**src/rtl/shift_add_multiplier_pkg.sv**
```systemverilog
// rtl/shift_add_multiplier_pkg.sv - shared state encoding for the shift-and-add multiplier
package shift_add_multiplier_pkg;

  localparam int STATE_W = 2;

  typedef enum logic [STATE_W-1:0] {
    ST_IDLE = 2'd0,
    ST_RUN  = 2'd1,
    ST_DONE = 2'd2
  } state_t;

endpackage

```
**src/rtl/shift_add_multiplier_adder.sv**
```systemverilog
// rtl/shift_add_multiplier_adder.sv - ripple-carry adder used for each partial-product step
module adder #(
  parameter int BUS_WIDTH = 8
) (
  input  logic [BUS_WIDTH-1:0] i_a,
  input  logic [BUS_WIDTH-1:0] i_b,
  input  logic                 i_c,
  output logic [BUS_WIDTH-1:0] o_s,
  output logic                 o_c
);

  logic [BUS_WIDTH:0] carry;

  assign carry[0] = i_c;

  for (genvar k = 0; k < BUS_WIDTH; k++) begin : g_bit
    assign o_s[k]       = i_a[k] ^ i_b[k] ^ carry[k];
    assign carry[k + 1] = (i_a[k] & i_b[k]) | (carry[k] & (i_a[k] ^ i_b[k]));
  end

  assign o_c = carry[BUS_WIDTH];

endmodule

```
**src/rtl/shift_add_multiplier.sv**
```systemverilog
// rtl/shift_add_multiplier.sv - sequential unsigned multiplier, one partial product per cycle
module shift_add_multiplier
  import shift_add_multiplier_pkg::*;
#(
  parameter int BUS_WIDTH = 8
) (
  input  logic                     i_clk,
  input  logic                     i_rst,
  input  logic                     i_start,
  input  logic [BUS_WIDTH-1:0]     i_a,
  input  logic [BUS_WIDTH-1:0]     i_b,
  output logic                     o_busy,
  output logic                     o_done,
  output logic [2*BUS_WIDTH-1:0]   o_p
);

  localparam int CW = $clog2(BUS_WIDTH) + 1;
  localparam logic [CW-1:0] LAST_CNT = CW'(BUS_WIDTH - 1);

  state_t               state_q;
  logic [BUS_WIDTH-1:0] mcand_q;
  logic [BUS_WIDTH-1:0] mplier_q;
  logic [BUS_WIDTH-1:0] mplier_d;
  logic [BUS_WIDTH:0]   acc_q;
  logic [BUS_WIDTH:0]   acc_d;
  logic [BUS_WIDTH:0]   addend;
  logic [BUS_WIDTH:0]   sum;
  logic                 sum_c;
  logic [CW-1:0]        cnt_q;

  assign addend = mplier_q[0] ? {1'b0, mcand_q} : '0;

  adder #(
    .BUS_WIDTH(BUS_WIDTH + 1)
  ) u_adder (
    .i_a(acc_q),
    .i_b(addend),
    .i_c(1'b0),
    .o_s(sum),
    .o_c(sum_c)
  );

  // The {sum, mplier} pair shifts right one place; sum_c is always 0 but keeps the shift exact.
  assign acc_d    = {sum_c, sum[BUS_WIDTH:1]};
  assign mplier_d = {sum[0], mplier_q[BUS_WIDTH-1:1]};

  always_ff @(posedge i_clk) begin
    if (i_rst) begin
      state_q  <= ST_IDLE;
      mcand_q  <= '0;
      mplier_q <= '0;
      acc_q    <= '0;
      cnt_q    <= '0;
      o_busy   <= 1'b0;
      o_done   <= 1'b0;
      o_p      <= '0;
    end else begin
      case (state_q)
        ST_IDLE, ST_DONE: begin
          if (i_start) begin
            mcand_q  <= i_a;
            mplier_q <= i_b;
            acc_q    <= '0;
            cnt_q    <= '0;
            state_q  <= ST_RUN;
            o_busy   <= 1'b1;
            o_done   <= 1'b0;
          end else begin
            state_q  <= ST_IDLE;
            o_busy   <= 1'b0;
            o_done   <= 1'b0;
          end
        end
        ST_RUN: begin
          acc_q    <= acc_d;
          mplier_q <= mplier_d;
          cnt_q    <= cnt_q + 1'b1;
          if (cnt_q == LAST_CNT) begin
            o_p     <= {acc_d[BUS_WIDTH-1:0], mplier_d};
            state_q <= ST_DONE;
            o_busy  <= 1'b0;
            o_done  <= 1'b1;
          end
        end
        default: begin
          state_q <= ST_IDLE;
          o_busy  <= 1'b0;
          o_done  <= 1'b0;
        end
      endcase
    end
  end

endmodule

```
**config.mk**
```make
export PLATFORM = asap7
export DESIGN_NAME = shift_add_multiplier
export DESIGN_NICKNAME = d
export VERILOG_FILES = /design/src/rtl/shift_add_multiplier_pkg.sv /design/src/rtl/shift_add_multiplier_adder.sv /design/src/rtl/shift_add_multiplier.sv
export SDC_FILE = /design/constraint.sdc
export NUM_CORES = 1
export LEC_CHECK = 0
export BUFFER_PORTS_ARGS = -buffer_cell BUFx2_ASAP7_75t_R
export CORE_MARGIN = 0.75
export CORE_UTILIZATION = 43
export CORNER = TC
export CTS_CLUSTER_SIZE = 40
export DETAILED_ROUTE_END_ITERATION = 16
export PLACE_DENSITY = 0.67
export SLEW_MARGIN = 20
export SYNTH_ARGS = -nofsm -noshare
export SYNTH_HDL_FRONTEND = slang
export SYNTH_SLANG_ARGS = --single-unit
```
**constraint.sdc**
```tcl
# times in ps, capacitances in fF
create_clock -name i_clk -period 433 [get_ports i_clk]
set_clock_uncertainty 20 [all_clocks]
set_input_delay 43.3 -clock i_clk [delete_from_list [all_inputs] [get_ports i_clk]]
set_output_delay 43.3 -clock i_clk [all_outputs]
set_load 3 [all_outputs]
```
**asap7_excerpts/config.mk**
```make
# From asap7/config.mk (excerpt)
# A value set with ?= is a default, which the design's own settings replace.
export DONT_USE_CELLS          = *x1p*_ASAP7* *xp*_ASAP7*
export DONT_USE_CELLS          += SDF* ICG*
export IO_PLACER_H             ?= M4
export IO_PLACER_V             ?= M5
export MIN_ROUTING_LAYER       ?= M2
export MIN_CLK_ROUTING_LAYER   ?= M4
export MAX_ROUTING_LAYER       ?= M7
```
**asap7_excerpts/tech.lef**
```lef
# From asap7/lef/asap7_tech_1x_201209.lef (excerpt)
LAYER M1
  TYPE ROUTING ;
  DIRECTION VERTICAL ;
  PITCH 0.036 ;
  WIDTH 0.018 ;
END M1
LAYER M2
  TYPE ROUTING ;
  DIRECTION HORIZONTAL ;
  WIDTH 0.018 ;
  PITCH 0.045 0.036 ;
END M2
LAYER M3
  TYPE ROUTING ;
  DIRECTION VERTICAL ;
  PITCH 0.036 ;
  WIDTH 0.018 ;
END M3
LAYER M4
  TYPE ROUTING ;
  DIRECTION HORIZONTAL ;
  PITCH 0.048 ;
  WIDTH 0.024 ;
END M4
LAYER M5
  TYPE ROUTING ;
  DIRECTION VERTICAL ;
  PITCH 0.048 ;
  WIDTH 0.024 ;
END M5
LAYER M6
  TYPE ROUTING ;
  DIRECTION HORIZONTAL ;
  PITCH 0.064 ;
  WIDTH 0.032 ;
END M6
LAYER M7
  TYPE ROUTING ;
  DIRECTION VERTICAL ;
  PITCH 0.064 ;
  WIDTH 0.032 ;
  TYPE ROUTING ;
  DIRECTION VERTICAL ;
END M7
# From asap7/lef/asap7sc7p5t_28_R_1x_220121a.lef (excerpt)
SITE asap7sc7p5t
  CLASS CORE ;
  SIZE 0.054 BY 0.270 ;
END asap7sc7p5t
```
**asap7_excerpts/setRC.tcl**
```tcl
# From asap7/setRC.tcl (excerpt)
# Resistance in kohm and capacitance in fF, per um of wire. Final timing uses extracted values instead.
set_layer_rc -layer M2 -resistance 4.62311E-02 -capacitance 1.84542E-01
set_layer_rc -layer M3 -resistance 3.63251E-02 -capacitance 1.53955E-01
set_layer_rc -layer M4 -resistance 2.03083E-02 -capacitance 1.89434E-01
set_layer_rc -layer M5 -resistance 1.93005E-02 -capacitance 1.71593E-01
set_layer_rc -layer M6 -resistance 1.18619E-02 -capacitance 1.76146E-01
set_layer_rc -layer M7 -resistance 1.25311E-02 -capacitance 1.47030E-01
set_wire_rc -signal -resistance 3.23151E-02 -capacitance 1.73323E-01
set_wire_rc -clock -resistance 5.13971E-02 -capacitance 1.44549E-01
```
**asap7_excerpts/cells.lib**
```liberty
/* An excerpt, not the whole library; the values are those that the flow read. It holds, for a
   selection of cell families, the type with the most instances after synthesis of run 1. It also
   covers part of the worst setup path after synthesis of run 1. Some of that path's arcs have their
   delay table, in full. Of an arc's conditions, only those that set its delay on the path are kept.
   Further tables are examples, with their first few index points only. Units and nominal
   conditions, the same in each file, are given once. Everything else is left out. */
/* asap7/lib/NLDM/asap7sc7p5t_INVBUF_RVT_TT_nldm_220122.lib.gz */
library (asap7sc7p5t_INVBUF_RVT_TT_nldm_211120) {
  delay_model : table_lookup;
  capacitive_load_unit (1,ff);
  leakage_power_unit : "1pW";
  time_unit : "1ps";
  voltage_unit : "1V";
  input_threshold_pct_fall : 50;
  input_threshold_pct_rise : 50;
  nom_temperature : 25;
  nom_voltage : 0.7;
  output_threshold_pct_fall : 50;
  output_threshold_pct_rise : 50;
  slew_lower_threshold_pct_fall : 10;
  slew_lower_threshold_pct_rise : 10;
  slew_upper_threshold_pct_fall : 90;
  slew_upper_threshold_pct_rise : 90;
  operating_conditions (PVT_0P7V_25C) {
    process : 1;
    temperature : 25;
    voltage : 0.7;
  }
  lu_table_template (delay_template_7x7_x1) {
    variable_1 : input_net_transition;
    variable_2 : total_output_net_capacitance;
  }
  cell (BUFx2_ASAP7_75t_R) {
    area : 0.0729;
    pin (Y) {
      direction : output;
      function : "A";
      timing () {
        related_pin : "A";
        timing_sense : positive_unate;
        timing_type : combinational;
        cell_rise (delay_template_7x7_x1) {
          index_1 ("5, 10, 20, 40, 80, 160, 320");
          index_2 ("1.44, 2.88, 5.76, 11.52, 23.04, 46.08, 92.16");
          values ( \
            "17.1391, 20.4947, 26.5415, 38.1179, 60.9729, 106.576, 197.685", \
            "18.9382, 22.2233, 28.3809, 39.8884, 62.7182, 108.327, 199.436", \
            "22.2077, 25.515, 31.5351, 43.0399, 65.9169, 111.526, 202.637", \
            "27.6291, 31.04, 37.1229, 48.6769, 71.4952, 117.088, 208.215", \
            "34.9755, 38.488, 44.615, 56.2311, 79.1033, 124.755, 215.846", \
            "44.65, 48.4698, 54.6971, 66.3408, 89.2373, 135.164, 226.117", \
            "56.8816, 61.3067, 67.9985, 79.7046, 102.412, 148.057, 239.265" \
          );
        }
      }
    }
    pin (A) {
      direction : input;
      capacitance : 0.534279;
    }
  }
  cell (INVx1_ASAP7_75t_R) {
    area : 0.04374;
    leakage_power () {
      value : 51.1588;
    }
    pin (Y) {
      direction : output;
      function : "!A";
    }
    pin (A) {
      direction : input;
      capacitance : 0.619928;
    }
  }
}
/* asap7/lib/NLDM/asap7sc7p5t_OA_RVT_TT_nldm_211120.lib.gz */
library (asap7sc7p5t_OA_RVT_TT_nldm_211120) {
  cell (OA211x2_ASAP7_75t_R) {
    area : 0.11664;
    leakage_power () {
      value : 158.446;
    }
    pin (Y) {
      direction : output;
      function : "(A1 * B * C) + (A2 * B * C)";
    }
    pin (A1) {
      direction : input;
      capacitance : 0.488092;
    }
    pin (A2) {
      direction : input;
      capacitance : 0.516908;
    }
    pin (B) {
      direction : input;
      capacitance : 0.393812;
    }
    pin (C) {
      direction : input;
      capacitance : 0.404454;
    }
  }
}
/* asap7/lib/NLDM/asap7sc7p5t_SEQ_RVT_TT_nldm_220123.lib */
library (asap7sc7p5t_SEQ_RVT_TT_nldm_220123) {
  power_lut_template (passive_power_template_7x1) {
    variable_1 : input_transition_time;
  }
  cell (DFFHQNx1_ASAP7_75t_R) {
    area : 0.2916;
    leakage_power () {
      value : 229.737;
    }
    pin (QN) {
      direction : output;
      function : "IQN";
    }
    pin (CLK) {
      direction : input;
      capacitance : 0.474736;
      internal_power () {
        when : "(!D * !QN)";
        fall_power (passive_power_template_7x1) {
          index_1 ("5, 10, 20");
          values ( \
            "0.573837, 0.570405, 0.564506" \
          );
        }
      }
    }
    pin (D) {
      direction : input;
      capacitance : 0.558822;
    }
    ff (IQN,IQNN) {
      clocked_on : "CLK";
      next_state : "!D";
    }
  }
}
/* asap7/lib/NLDM/asap7sc7p5t_SIMPLE_RVT_TT_nldm_211120.lib.gz */
library (asap7sc7p5t_SIMPLE_RVT_TT_nldm_211120) {
  lu_table_template (delay_template_7x7_x1) {
    variable_1 : input_net_transition;
    variable_2 : total_output_net_capacitance;
  }
  cell (FAx1_ASAP7_75t_R) {
    area : 0.20412;
    pin (CON) {
      direction : output;
      function : "(!A * !B) + (!A * !CI) + (!B * !CI)";
      timing () {
        related_pin : "CI";
        timing_sense : negative_unate;
        timing_type : combinational;
        when : "(A * !B)";
        cell_fall (delay_template_7x7_x1) {
          index_1 ("5, 10, 20, 40, 80, 160, 320");
          index_2 ("0.72, 1.44, 2.88, 5.76, 11.52, 23.04, 46.08");
          values ( \
            "14.1164, 18.3907, 26.7797, 43.4338, 76.6163, 142.876, 275.386", \
            "15.781, 20.0678, 28.4641, 45.1133, 78.242, 144.532, 277.067", \
            "18.8853, 23.1991, 31.6901, 48.2413, 81.5051, 147.708, 280.161", \
            "24.4416, 29.6789, 38.1638, 54.9147, 88.1026, 154.165, 286.558", \
            "31.9266, 38.7484, 50.0536, 68.5818, 101.608, 168.002, 300.428", \
            "41.321, 50.6733, 65.5858, 90.7151, 128.481, 194.464, 326.891", \
            "53.2781, 65.7191, 86.0098, 119.375, 171.071, 249.173, 382.006" \
          );
        }
      }
    }
    pin (SN) {
      direction : output;
      function : "(A * B * !CI) + (A * !B * CI) + (!A * B * CI) + (!A * !B * !CI)";
    }
    pin (A) {
      direction : input;
      capacitance : 1.82696;
    }
    pin (B) {
      direction : input;
      capacitance : 1.99671;
    }
    pin (CI) {
      direction : input;
      capacitance : 1.49446;
    }
  }
  cell (OR3x1_ASAP7_75t_R) {
    area : 0.08748;
    pin (Y) {
      direction : output;
      function : "(A) + (B) + (C)";
      timing () {
        related_pin : "B";
        timing_sense : positive_unate;
        timing_type : combinational;
        cell_rise (delay_template_7x7_x1) {
          index_1 ("5, 10, 20, 40, 80, 160, 320");
          index_2 ("0.72, 1.44, 2.88, 5.76, 11.52, 23.04, 46.08");
          values ( \
            "13.835, 16.9088, 22.7416, 34.1775, 56.9089, 102.297, 192.989", \
            "15.564, 18.6326, 24.4727, 35.9151, 58.6513, 104.04, 194.734", \
            "18.5964, 21.6863, 27.5411, 39.0138, 61.7936, 107.149, 197.887", \
            "22.7478, 25.8686, 31.7771, 43.2836, 66.0511, 111.463, 202.177", \
            "28.2969, 31.4438, 37.3344, 48.8049, 71.7245, 117.19, 207.858", \
            "35.3496, 38.7073, 44.6286, 56.1119, 78.9543, 124.601, 215.412", \
            "43.5154, 47.1063, 53.3978, 64.7669, 87.5583, 133.073, 224.447" \
          );
        }
      }
    }
    pin (A) {
      direction : input;
      capacitance : 0.591509;
    }
    pin (B) {
      direction : input;
      capacitance : 0.553062;
    }
    pin (C) {
      direction : input;
      capacitance : 0.553348;
    }
  }
}
```
[Word level (Yosys, flattened, before mapping)]
Index checks and enable logic that the tools add are counted.
Word-level totals
  register bits: 49
  latch bits: 0
  RAM bits: 0
  bits in read-only memories: 0
  output and inout port bits: 18
  logic and storage cells: 77
  memories kept: 0
Cells by class
  add/subtract/negate cells: 1
  multipliers: 0
  divide/modulo/power cells: 0
  order comparisons: 0
  eq/ne operators: 5
  shift operators: 0
  multiplexer cells: 13
  bitwise operators: 43
  reductions and logical operators: 7
Operator list (count)
  9-bit case mux with 2 select lines: 1
  1-bit AND: 16
  8-bit two-way mux: 2
  8-bit case mux with 2 select lines: 1
  1-bit XOR: 16
  9-bit two-way mux: 1
  1-bit OR: 8
  4-bit case mux with 2 select lines: 1
  2-bit AND reduction: 3
  4-bit by 1-bit adder with 4-bit output, second input constant: 1
  4-bit by 3-bit == test with 1-bit output, second input constant: 1
  4-bit two-way mux: 1
  2-bit inequality test, second input constant: 2
  2-bit case mux with 2 select lines: 1
  2-bit OR reduction: 2
  1-bit two-way mux: 3
  2-bit by 1-bit == test with 1-bit output, second input constant: 1
  2-bit == test, second input constant: 1
  2-bit zero test: 1
  2-bit two-way mux: 1
  1-bit case mux with 2 select lines: 1
  2-bit nonzero test: 1
  1-bit AND, second input constant: 1
  1-bit NOT: 1
  1-bit XOR, second input constant: 1

[Depth between registers and ports, before layout]
Gate-level depths: netlist of run 1.
  depth after elaboration: 19
  mapped depth: 18
  depth with buffers taken out: 17

[Hierarchy]
From an unflattened synthesis of run 1, not the netlist that was laid out.
Unflattened totals
  cell total of the unflattened synthesis: 253
  area, all modules: 33.753 µm²
By module, submodules not included
  shift_add_multiplier: times used 1, cells each 226, area an instance 30.603 µm²
  adder: times used 1, cells each 27, area an instance 3.149 µm²

[Least setup slack after synthesis of run 1]
OpenSTA, ideal clock, no wires.
  path type: register -> register
  start: register mplier_q[0]
  end: register o_p[14]
  library setup time: 20.2 ps
  data arrival time: 453.0 ps
  required time: 392.8 ps
  setup slack: -60.1 ps
  stages on the path, launching flop included: 19
  buffers on the path: 1
  path through: DFFHQNx1 BUFx2 OR3x1 INVx1 FAx1 INVx1 FAx1 INVx1 FAx1 INVx1 FAx1 INVx1 FAx1 INVx1 FAx1 FAx1 INVx1 NAND2x1 OA211x2
Between the ends
  longest elaborated chain between the ends: 15
RTL lines
  from (decl): RTL line shift_add_multiplier.sv:22  | logic [BUS_WIDTH-1:0] mplier_q;
  from (signal assigned): RTL line shift_add_multiplier.sv:62  | mplier_q <= i_b;
  from (signal assigned): RTL line shift_add_multiplier.sv:76  | mplier_q <= mplier_d;
  8-bit two-way mux *: RTL line shift_add_multiplier.sv:31  | assign addend = mplier_q[0] ? {1'b0, mcand_q} : '0;
  1-bit AND or 1-bit XOR (tied branches): RTL line shift_add_multiplier_adder.sv:18  | assign carry[k + 1] = (i_a[k] & i_b[k]) | (carry[k] & (i_a[k] ^ i_b[k]));
  1-bit AND: RTL line shift_add_multiplier_adder.sv:18
  1-bit OR: RTL line shift_add_multiplier_adder.sv:18
  1-bit AND: RTL line shift_add_multiplier_adder.sv:18
  1-bit OR: RTL line shift_add_multiplier_adder.sv:18
  1-bit AND: RTL line shift_add_multiplier_adder.sv:18
  1-bit OR: RTL line shift_add_multiplier_adder.sv:18
  1-bit AND: RTL line shift_add_multiplier_adder.sv:18
  1-bit OR: RTL line shift_add_multiplier_adder.sv:18
  1-bit AND: RTL line shift_add_multiplier_adder.sv:18
  1-bit OR: RTL line shift_add_multiplier_adder.sv:18
  1-bit AND: RTL line shift_add_multiplier_adder.sv:18
  1-bit OR: RTL line shift_add_multiplier_adder.sv:18
  1-bit XOR *: RTL line shift_add_multiplier_adder.sv:17  | assign o_s[k] = i_a[k] ^ i_b[k] ^ carry[k];
  named net sum[7]: RTL line shift_add_multiplier.sv:27  | logic [BUS_WIDTH:0] sum;
  to (signal assigned): RTL line shift_add_multiplier.sv:79  | o_p <= {acc_d[BUS_WIDTH-1:0], mplier_d};
  to (decl): RTL line shift_add_multiplier.sv:14  | output logic [2*BUS_WIDTH-1:0] o_p
Mark *: on every way through the listed nets, which the timed path passes. The rest lies on a longest branch.
A chain may end at the register's enable or synchronous reset.

[Final worst setup path of run 1]
Same ends and word-level chain as after synthesis.

[Use of the excerpt's cells after synthesis of run 1]
Cells by type
  DFFHQNx1: count 48, area of all instances 13.997 µm²
  INVx1: count 41, area of all instances 1.793 µm²
  OA211x2: count 26, area of all instances 3.033 µm²
  BUFx2: count 9, area of all instances 0.656 µm²
  FAx1: count 7, area of all instances 1.429 µm²
  OR3x1: count 5, area of all instances 0.437 µm²
  other types (21): count 104, area of all instances 10.687 µm²
  total: count 240, area of all instances 32.032 µm²

[Cell delays on the worst setup path before layout of run 1]
OpenSTA, ideal clock, no wires.
Launch
  path type: register -> register
  clock arrival at the launching flip-flop: 0.0 ps
Arc by arc
  DFFHQNx1: timing arc CLK->QN, transitions rise->rise, slew at the input 0.0 ps, output load 0.53 fF, arc delay 43.9 ps, output arrival 43.9 ps
  BUFx2: timing arc A->Y, transitions rise->rise, slew at the input 16.1 ps, output load 8.71 fF, arc delay 36.2 ps, output arrival 80.1 ps
  OR3x1: timing arc B->Y, transitions rise->rise, slew at the input 41.6 ps, output load 1.10 fF, arc delay 24.6 ps, output arrival 104.7 ps
  INVx1: timing arc A->Y, transitions rise->fall, slew at the input 13.6 ps, output load 1.49 fF, arc delay 11.5 ps, output arrival 116.3 ps
  FAx1: timing arc CI->CON, transitions fall->rise, slew at the input 13.3 ps, output load 0.62 fF, arc delay 20.3 ps, output arrival 136.5 ps
  INVx1: timing arc A->Y, transitions rise->fall, slew at the input 34.4 ps, output load 1.49 fF, arc delay 16.8 ps, output arrival 153.3 ps
  FAx1: timing arc CI->CON, transitions fall->rise, slew at the input 18.4 ps, output load 0.62 fF, arc delay 21.8 ps, output arrival 175.1 ps
  INVx1: timing arc A->Y, transitions rise->fall, slew at the input 34.0 ps, output load 1.49 fF, arc delay 16.7 ps, output arrival 191.8 ps
  FAx1: timing arc CI->CON, transitions fall->rise, slew at the input 18.3 ps, output load 0.62 fF, arc delay 21.7 ps, output arrival 213.6 ps
  INVx1: timing arc A->Y, transitions rise->fall, slew at the input 34.0 ps, output load 1.49 fF, arc delay 16.7 ps, output arrival 230.3 ps
  FAx1: timing arc CI->CON, transitions fall->rise, slew at the input 18.3 ps, output load 0.62 fF, arc delay 21.7 ps, output arrival 252.1 ps
  INVx1: timing arc A->Y, transitions rise->fall, slew at the input 34.0 ps, output load 1.49 fF, arc delay 16.7 ps, output arrival 268.8 ps
  FAx1: timing arc CI->CON, transitions fall->rise, slew at the input 18.3 ps, output load 0.62 fF, arc delay 21.7 ps, output arrival 290.5 ps
  INVx1: timing arc A->Y, transitions rise->fall, slew at the input 34.0 ps, output load 2.00 fF, arc delay 18.9 ps, output arrival 309.4 ps
  FAx1: timing arc B->CON, transitions fall->rise, slew at the input 21.2 ps, output load 1.49 fF, arc delay 31.8 ps, output arrival 341.3 ps
  FAx1: timing arc CI->CON, transitions rise->fall, slew at the input 46.7 ps, output load 1.32 fF, arc delay 30.3 ps, output arrival 371.6 ps
  FAx1: timing arc CON->SN, transitions fall->rise, slew at the input 36.6 ps, output load 0.62 fF, arc delay 20.1 ps, output arrival 391.7 ps
  INVx1: timing arc A->Y, transitions rise->fall, slew at the input 36.5 ps, output load 2.06 fF, arc delay 19.8 ps, output arrival 411.5 ps
  NAND2x1: timing arc A->Y, transitions fall->rise, slew at the input 22.2 ps, output load 0.39 fF, arc delay 14.9 ps, output arrival 426.5 ps
  OA211x2: timing arc B->Y, transitions rise->rise, slew at the input 13.7 ps, output load 0.56 fF, arc delay 26.5 ps, output arrival 453.0 ps
At the end point
  data arrival time: 453.0 ps
  required time: 392.8 ps
  setup slack: -60.1 ps

==> results.tsv, run 1 <==
stage	metric	value	unit
place	Placed Cells	329	
synthesis	register area share after synthesis	0.437	
clock_tree	CTS H-tree lvls	2	
routing	drt first pass iters	4	
timing	Slew Limit Fails	0	
final_layout	post-layout util	0.524	
hold_path	Hold Crit Class	input port to flop	
floorplanning	Die Span Y	10.1	µm
final_layout	most common cell after layout, fill and taps aside	BUFx2	
critical_path	FF-to-FF Start	mplier_q[0]$_SDFFE_PP0P_	
outcome	run status	complete, but fails checks	
synthesis	Mapped Nets	266	
run	Max Cap Violations	0	
floorplanning	chip width	10.1	µm
clock_tree	CTS tree	done	
synthesis	Async SR Flop Fraction	0	
critical_path	Critical Path Source Type	flop	
clock_tree	CTS Buf Count	5	
clock_tree	Reg clk slew, reported paths	40	ps
timing	setup violators final	6	
place	Placer Congestion	0.557	
place	port bufs	36	
global_route	gr ovfl total	0	
clock_tree	worst skew pair latency	56	ps
pwr	PD cells	6180	nW/µm²
critical_path	worst endpoint required time	455	ps
floorplanning	Die ar.	103	µm²
synthesis	top cell type's share of synthesized area	0.437	
global_route	first-pass GRT wire length	897	µm
critical_path	CP Data Arrival Time	511	ps
routing	Vias	2117	
clock_tree	clock sink total	48	
critical_path	Critical path origin	mplier_q[0]$_SDFFE_PP0P_	
routing	Iter 0 DRT Violations	49	
critical_path	CP max FO	4	
outcome	failing checks	setup timing	
timing	Fin. Hold Viols	0	
critical_path	Crit Path Class	flop to flop	
global_route	vias in the first global route	2117	
timing	Slew HR	0.353	
timing	final worst slack	-56.1	ps
global_route	All-Layer GR Usage	0.0687	
timing	fmax	2040	MHz
timing	post-route clock period utilization	1.13	
routing	drt drc	0	
synthesis	Netlist cell types	27	
critical_path	crit path capture type	flop	
final_layout	fin cells	357	
hold_path	min-delay src	i_b[6]	
routing	Vias/cell	5.93	
final_layout	ratio of cells with drive above 1 in the final layout	0.403	
floorplanning	core area	71.9	µm²
synthesis	register bit total from synthesis	48	
final_layout	Fillers	393	
place	Detailed Place HPWL	362	µm
synthesis	Main synth FF type	DFFHQNx1	
timing	Worst Max-Slew Pin Slew	207	ps
clock_tree	Max clock buf depth	2	
floorplanning	num ports	37	
timing	crit path time final	489	ps
synthesis	ranking of synthesized cells by area	DFFHQNx1 44%, OA211x2 9.5%, NAND2x1 7.1%, INVx1 5.6%, NOR2x1 4.6%	
final_layout	n_diodes	0	
timing	unrepaired setup endpoints after global routing	true	
clock_tree	Root Driver	BUFx2	
final_layout	Nets	320	
final_layout	Sequential Area	14.0	µm²
synthesis	Post-Syn Instances	240	
routing	Antenna Nets Post-Route	0	
final_layout	most frequent cells in the layout	59 x BUFx2, 48 x DFFHQNx1, 41 x INVx1	
synthesis	Ys Warns	1	
synthesis	mean area per synthesized cell	0.133	µm²
final_layout	area grow syn2layout	17.6	%
global_route	pin count of the biggest net entering global routing	36	
pwr	VDD IR max	1610	µV
synthesis	area leader, netlist	DFFHQNx1	
final_layout	multi-input logic area	14.5	µm²
floorplanning	Initial Util	0.446	
floorplanning	site row count	31	
routing	Routed wire per std cell	1.48	µm
pwr	Pleak	34.0	nW
routing	final WL	529	µm
synthesis	Mapped Area	32.0	µm²
## path summary, 6_finish.rpt
kind,to,slack [ps],cells after the start
worst max register to register,o_p[14]$_SDFFE_PP0P_,-56,17
worst max-delay path,o_p[14]$_SDFFE_PP0P_,-56,17
worst min register to register,acc_q[4]$_SDFFE_PP0P_,31,1
worst min-delay path,mplier_q[6]$_SDFFE_PP0P_,4,3
## layer usage
| layer | vias to the layer above | track usage | routed length (µm) |
|---|---|---|---|
| M1 | 879 | - | - |
| M2 | 1126 | 0.156 | 223 |
| M3 | 84 | 0.135 | 250 |
| M4 | 28 | 0.0219 | 35 |
| M5 | 0 | 0.0229 | 19 |
| M6 | 0 | 0 | 0 |
| M7 | - | 0 | 0 |
## registers in the layout (all words and copies together), names as in the netlist
| name | count |
|---|---|
| o_p | 16 |
| acc_q | 9 |
| mcand_q | 8 |
| mplier_q | 8 |
| cnt_q | 4 |
| o_busy | 1 |
| o_done | 1 |
| state_q | 1 |
## power breakdown
group	switching (mW)	leakage [nW]	total, mW	internal, mW
clock network	0.0399	0.614	0.0604	0.0205
logic	0.0164	22.7	0.0325	0.0160
registers	0.00415	10.6	0.140	0.136
total	0.0605	34.0	0.233	0.172
## per-stage QoR
| stage | area, µm² | TNS, ps | total power, mW | hold WS, ps | setup slack (ps) |
|---|---|---|---|---|---|
| floorplan | 32.1 | -171 | 0.170 | 30.9 | -46.9 |
| global placement | 35.5 | -193 | 0.175 | 32.0 | -52.6 |
| detailed placement | 35.5 | -217 | 0.175 | 31.9 | -56.7 |
| CTS | 37.3 | -246 | 0.233 | 0.194 | -60.1 |
| global route | 37.7 | -399 | 0.240 | 0.958 | -80.5 |
| finish | 37.7 | -238 | 0.233 | 3.67 | -56.1 |
## critical path: stages (launching register included)
cell	delay (ps)
DFFHQNx1	72
OR3x1	25
INVx1	12
FAx1	21
INVx1	17
FAx1	22
INVx1	17
FAx1	22
INVx1	17
FAx1	22
INVx1	17
FAx1	23
INVx1	19
FAx1	33
FAx1	52
INVx1	19
NAND2x1	15
OA211x2	30
## layout make-up
cell class,instances,area share
multi-input cells,133,0.384
flip-flops and latches,48,0.372
repair buffers,64,0.130
inverters,42,0.0492
well taps,62,0.0480
clock buffers,8,0.0166
## synth_stat cells, types with 5 or more instances
| library cell | count |
|---|---|
| AND2x2 | 7 |
| AO32x1 | 6 |
| BUFx2 | 9 |
| DFFHQNx1 | 48 |
| FAx1 | 7 |
| INVx1 | 41 |
| NAND2x1 | 26 |
| NOR2x1 | 17 |
| OA211x2 | 26 |
| OA21x2 | 10 |
| OAI22x1 | 7 |
| OR3x1 | 5 |
## what timing repair did
item / CTS / global route
setup buffers: 3 / 1
hold endpoints to repair: 14 / 3
gates cloned: 0 / 0
hold buffers: 13 / 3
endpoints found under the setup margin: 7 / 7
resized for setup: 0 / 1
## logic make-up after synthesis
kind of cell	after synthesis	share of synthesized area
DFF	48	0.437
buffers and inverters	59	0.111
xor gates and xnor gates	1	0.00501
AOI/OAI and AO/OA	60	0.221
adders and majority gates	7	0.0446
and+or+nand+nor	65	0.181
(Power assumes the default switching activity.)
==> run 2: changes to the inputs <==
--- a/config.mk
+++ b/config.mk
@@ -5,7 +5,9 @@
 export SDC_FILE = /design/constraint.sdc
 export NUM_CORES = 1
 export LEC_CHECK = 0
+export ABC_AREA = 1
 export BUFFER_PORTS_ARGS = -buffer_cell BUFx2_ASAP7_75t_R
+export CAP_MARGIN = 20
 export CORE_MARGIN = 0.75
 export CORE_UTILIZATION = 43
 export CORNER = TC
==> run 2 against run 1 <==
Net effect: the run still ends with setup timing unresolved; clock power up 27%; global-route usage down 0.39 points; first-iteration DRC count down 67%; combinational power is 33% higher; largest power group unchanged; critical endpoint unchanged; synthesized area grew 4.6%; routed wire length did not move; highest routed layer unchanged.
==> results.tsv, run 2 <==
stage	metric	value	unit	change
synthesis	Ys Warns	1		unchanged
global_route	All-Layer GR Usage	0.0648		-0.00393
routing	drt first pass iters	4		unchanged
critical_path	crit path capture type	flop		
routing	Vias/cell	5.77		-2.7%
synthesis	Netlist cell types	31		+15%
timing	unrepaired setup endpoints after global routing	true		
place	port bufs	36		unchanged
pwr	PD cells	6480	nW/µm²	+4.8%
synthesis	ranking of synthesized cells by area	DFFHQNx1 42%, NOR2x1 10%, OAI21x1 6.3%, INVx1 6.1%, NAND2x1 5.5%		
critical_path	CP peak stage delay	78	ps	+6 ps
outcome	run status	complete, but fails checks		
final_layout	n_diodes	0		unchanged
critical_path	Crit Path Class	flop to flop		
synthesis	Main synth FF type	DFFHQNx1		
final_layout	biggest regs	o_p: 16 flops, acc_q: 9 flops		
final_layout	ratio of cells with drive above 1 in the final layout	0.346		-0.0575
synthesis	Async SR Flop Fraction	0		unchanged
pwr	Sw Ratio	0.275		+0.0152
timing	Slew HR	0.597		+0.244
synthesis	mean area per synthesized cell	0.134	µm²	+0.46%
pwr	power consumption	264	µW	+13%
synthesis	area leader, netlist	DFFHQNx1		
synthesis	register area share after synthesis	0.418		-0.0194
routing	Antenna Nets Post-Route	0		unchanged
floorplanning	Initial Util	0.441		-0.00497
pwr	sequential share of power	0.543		-0.058
synthesis	Synth top cells by count	48 x DFFHQNx1, 47 x INVx1, 39 x NOR2x1		
timing	crit path time final	481	ps	-8.25 ps
global_route	first-pass GRT wire length	899	µm	+0.22%
synthesis	most frequent cell after synthesis	DFFHQNx1		
critical_path	CP bufs+invs	6		-1
timing	setup violators final	7		+1
critical_path	CP dominant cell by count	FAx1		
synthesis	top cell type's share of synthesized area	0.418		-0.0194
final_layout	Fillers	423		+7.6%
pwr	Psw	72.5	µW	+20%
clock_tree	clock sink total	48		unchanged
place	Detailed Place HPWL	382	µm	+5.7%
synthesis	Post-Syn Instances	250		+4.2%
outcome	failing checks	setup timing		
critical_path	CP max FO	4		unchanged
routing	final WL	529	µm	unchanged
pwr	P_int	191	µW	+11%
clock_tree	CTS H-tree lvls	2		unchanged
routing	Iter 0 DRT Violations	16		-67%
pwr	VDD IR max	1640	µV	+1.8%
synthesis	register bit total from synthesis	48		unchanged
critical_path	CP Data Arrival Time	504	ps	-7 ps
clock_tree	Root Driver	BUFx2		
global_route	vias in the first global route	2186		+3.3%
critical_path	Critical Path Source Type	flop		
final_layout	Top reg by flops	o_p		
floorplanning	num ports	37		unchanged
final_layout	Nets	343		+7.2%
timing	Final Hold Slack	5.92	ps	+2.25 ps
routing	Routed wire per std cell	1.38	µm	-6.5%
critical_path	crit-path cells	NOR2x2, AND2x4, FAx1, INVx1, FAx1, INVx1, FAx1, INVx1, FAx1, INVx1, FAx1, INVx1, FAx1, FAx1, BUFx3, OAI21x1, NOR2x1		
final_layout	area grow syn2layout	21.4	%	
timing	post-route clock period utilization	1.11		-0.0190
global_route	gr ovfl total	0		unchanged
timing	Fin. Hold Viols	0		unchanged
synthesis	Mapped Nets	276		+3.8%
global_route	pin count of the biggest net entering global routing	20		-44%
run	Max Cap Violations	0		unchanged
final_layout	max reg flops	16		unchanged
final_layout	most common cell after layout, fill and taps aside	BUFx2		
floorplanning	core area	76.0	µm²	+5.8%
final_layout	multi-input logic area	16.1	µm²	+11%
clock_tree	CTS tree	done		
clock_tree	worst skew pair latency	59	ps	+2 ps
floorplanning	Die ar.	107	µm²	+4.0%
critical_path	worst endpoint required time	456	ps	about the same
critical_path	CP max-delay cell	DFFHQNx1		
final_layout	most frequent cells in the layout	63 x BUFx2, 48 x DFFHQNx1, 46 x INVx1		
synthesis	Mapped Area	33.5	µm²	+4.6%
final_layout	Sequential Area	14.0	µm²	unchanged
timing	Slew Limit Fails	0		unchanged
hold_path	Hold Crit Class	input port to flop		
critical_path	cell family with most CP delay	adder cells		
clock_tree	Reg clk slew, reported paths	47	ps	+6 ps
timing	Worst Max-Slew Pin Slew	129	ps	-78.1 ps
pwr	Comb power frac	0.164		+0.024
timing	fmax	2080	MHz	+1.7%
floorplanning	Die Span Y	10.3	µm	+2.0%
clock_tree	CTS Buf Count	5		unchanged
timing	final worst slack	-47.8	ps	+8.25 ps
clock_tree	Max clock buf depth	2		unchanged
place	Placer Congestion	0.544		-2.4%
floorplanning	chip width	10.3	µm	+2.0%
routing	Vias	2203		+4.1%
pwr	clock network power share	0.292		+0.032
routing	drt drc	0		unchanged
floorplanning	site row count	32		+3.2%
pwr	Pleak	35.2	nW	+3.5%
[run 2: cell types whose count changed after synthesis, moves of 9 or more]
| cell | previous run | this run |
|---|---|---|
| OAI21x1 | 1 | 18 |
| NOR2x1 | 17 | 39 |
| OA21x2 | 10 | 1 |
| OA211x2 | 26 | 11 |
[run 2: path summary, 6_finish.rpt]
kind,startpoint,to,slack [ps],depth (start not counted)
max,mplier_q[0]$_SDFFE_PP0P_,o_p[14]$_SDFFE_PP0P_,-48,17
min,i_rst,mplier_q[5]$_SDFFE_PP0P_,6,2
max reg2reg,mplier_q[0]$_SDFFE_PP0P_,o_p[14]$_SDFFE_PP0P_,-48,17
min reg2reg,mplier_q[6]$_SDFFE_PP0P_,mplier_q[6]$_SDFFE_PP0P_,30,1
[run 2: power groups by stage]
stage	registers [mW]	logic (mW)	clock network, mW
after floorplan	0.148	0.0342	0
after global placement	0.149	0.0387	0
after detailed placement	0.149	0.0386	0
after CTS	0.143	0.0427	0.0785
after global routing	0.144	0.0457	0.0818
final	0.143	0.0433	0.0770
[run 2: cells by family (layout without fill, tap and decap cells)]
group,after synthesis,after routing,synth area share
compound gates,57,57,0.216
simple gates,73,73,0.210
fa+ha+maj,7,7,0.0426
buf+inv,63,131,0.104
xor+xnor,2,2,0.00957
flops,48,48,0.418
[run 2: through the flow]
| step | area [µm²] | cells | setup slack [ps] | setup TNS (ps) | util |
|---|---|---|---|---|---|
| 2_1_floorplan | 33.7 | 250 | -35.9 | -146 | - |
| 3_3_place_gp | 37.8 | 348 | -42.9 | -196 | 0.498 |
| 3_5_place_dp | 37.8 | 348 | -51.4 | -242 | 0.498 |
| 4_1_cts | 40.5 | 380 | -49.0 | -212 | 0.533 |
| 5_1_grt | 40.7 | 382 | -71.2 | -357 | 0.535 |
| 6_report | 40.7 | 382 | -47.8 | -198 | 0.535 |
[run 2: per-layer routing]
layer	track usage	part of all wire	wire length [µm]	vias up
M3	0.120	0.47	248	107
M4	0.0191	0.068	36	30
M5	0.0273	0.034	18	0
M7	0	0	0	-
M6	0	0	0	0
M2	0.150	0.43	225	1167
M1	-	-	-	899
[run 2: cell type report]
| class | instances | area share |
|---|---|---|
| well taps | 64 | 0.0459 |
| multi-input cells | 139 | 0.397 |
| flip-flops and latches | 48 | 0.344 |
| inverters | 51 | 0.0577 |
| clock buffers | 8 | 0.0219 |
| repair buffers | 72 | 0.134 |
[run 2: repair_timing]
item,4_1_cts,5_1_grt
setup buffers,2,2
gates resized for setup,1,0
endpoints found under the setup margin,7,8
gates cloned,0,0
pin swaps,3,0
hold buffers,22,0
endpoints found under the hold margin,16,0
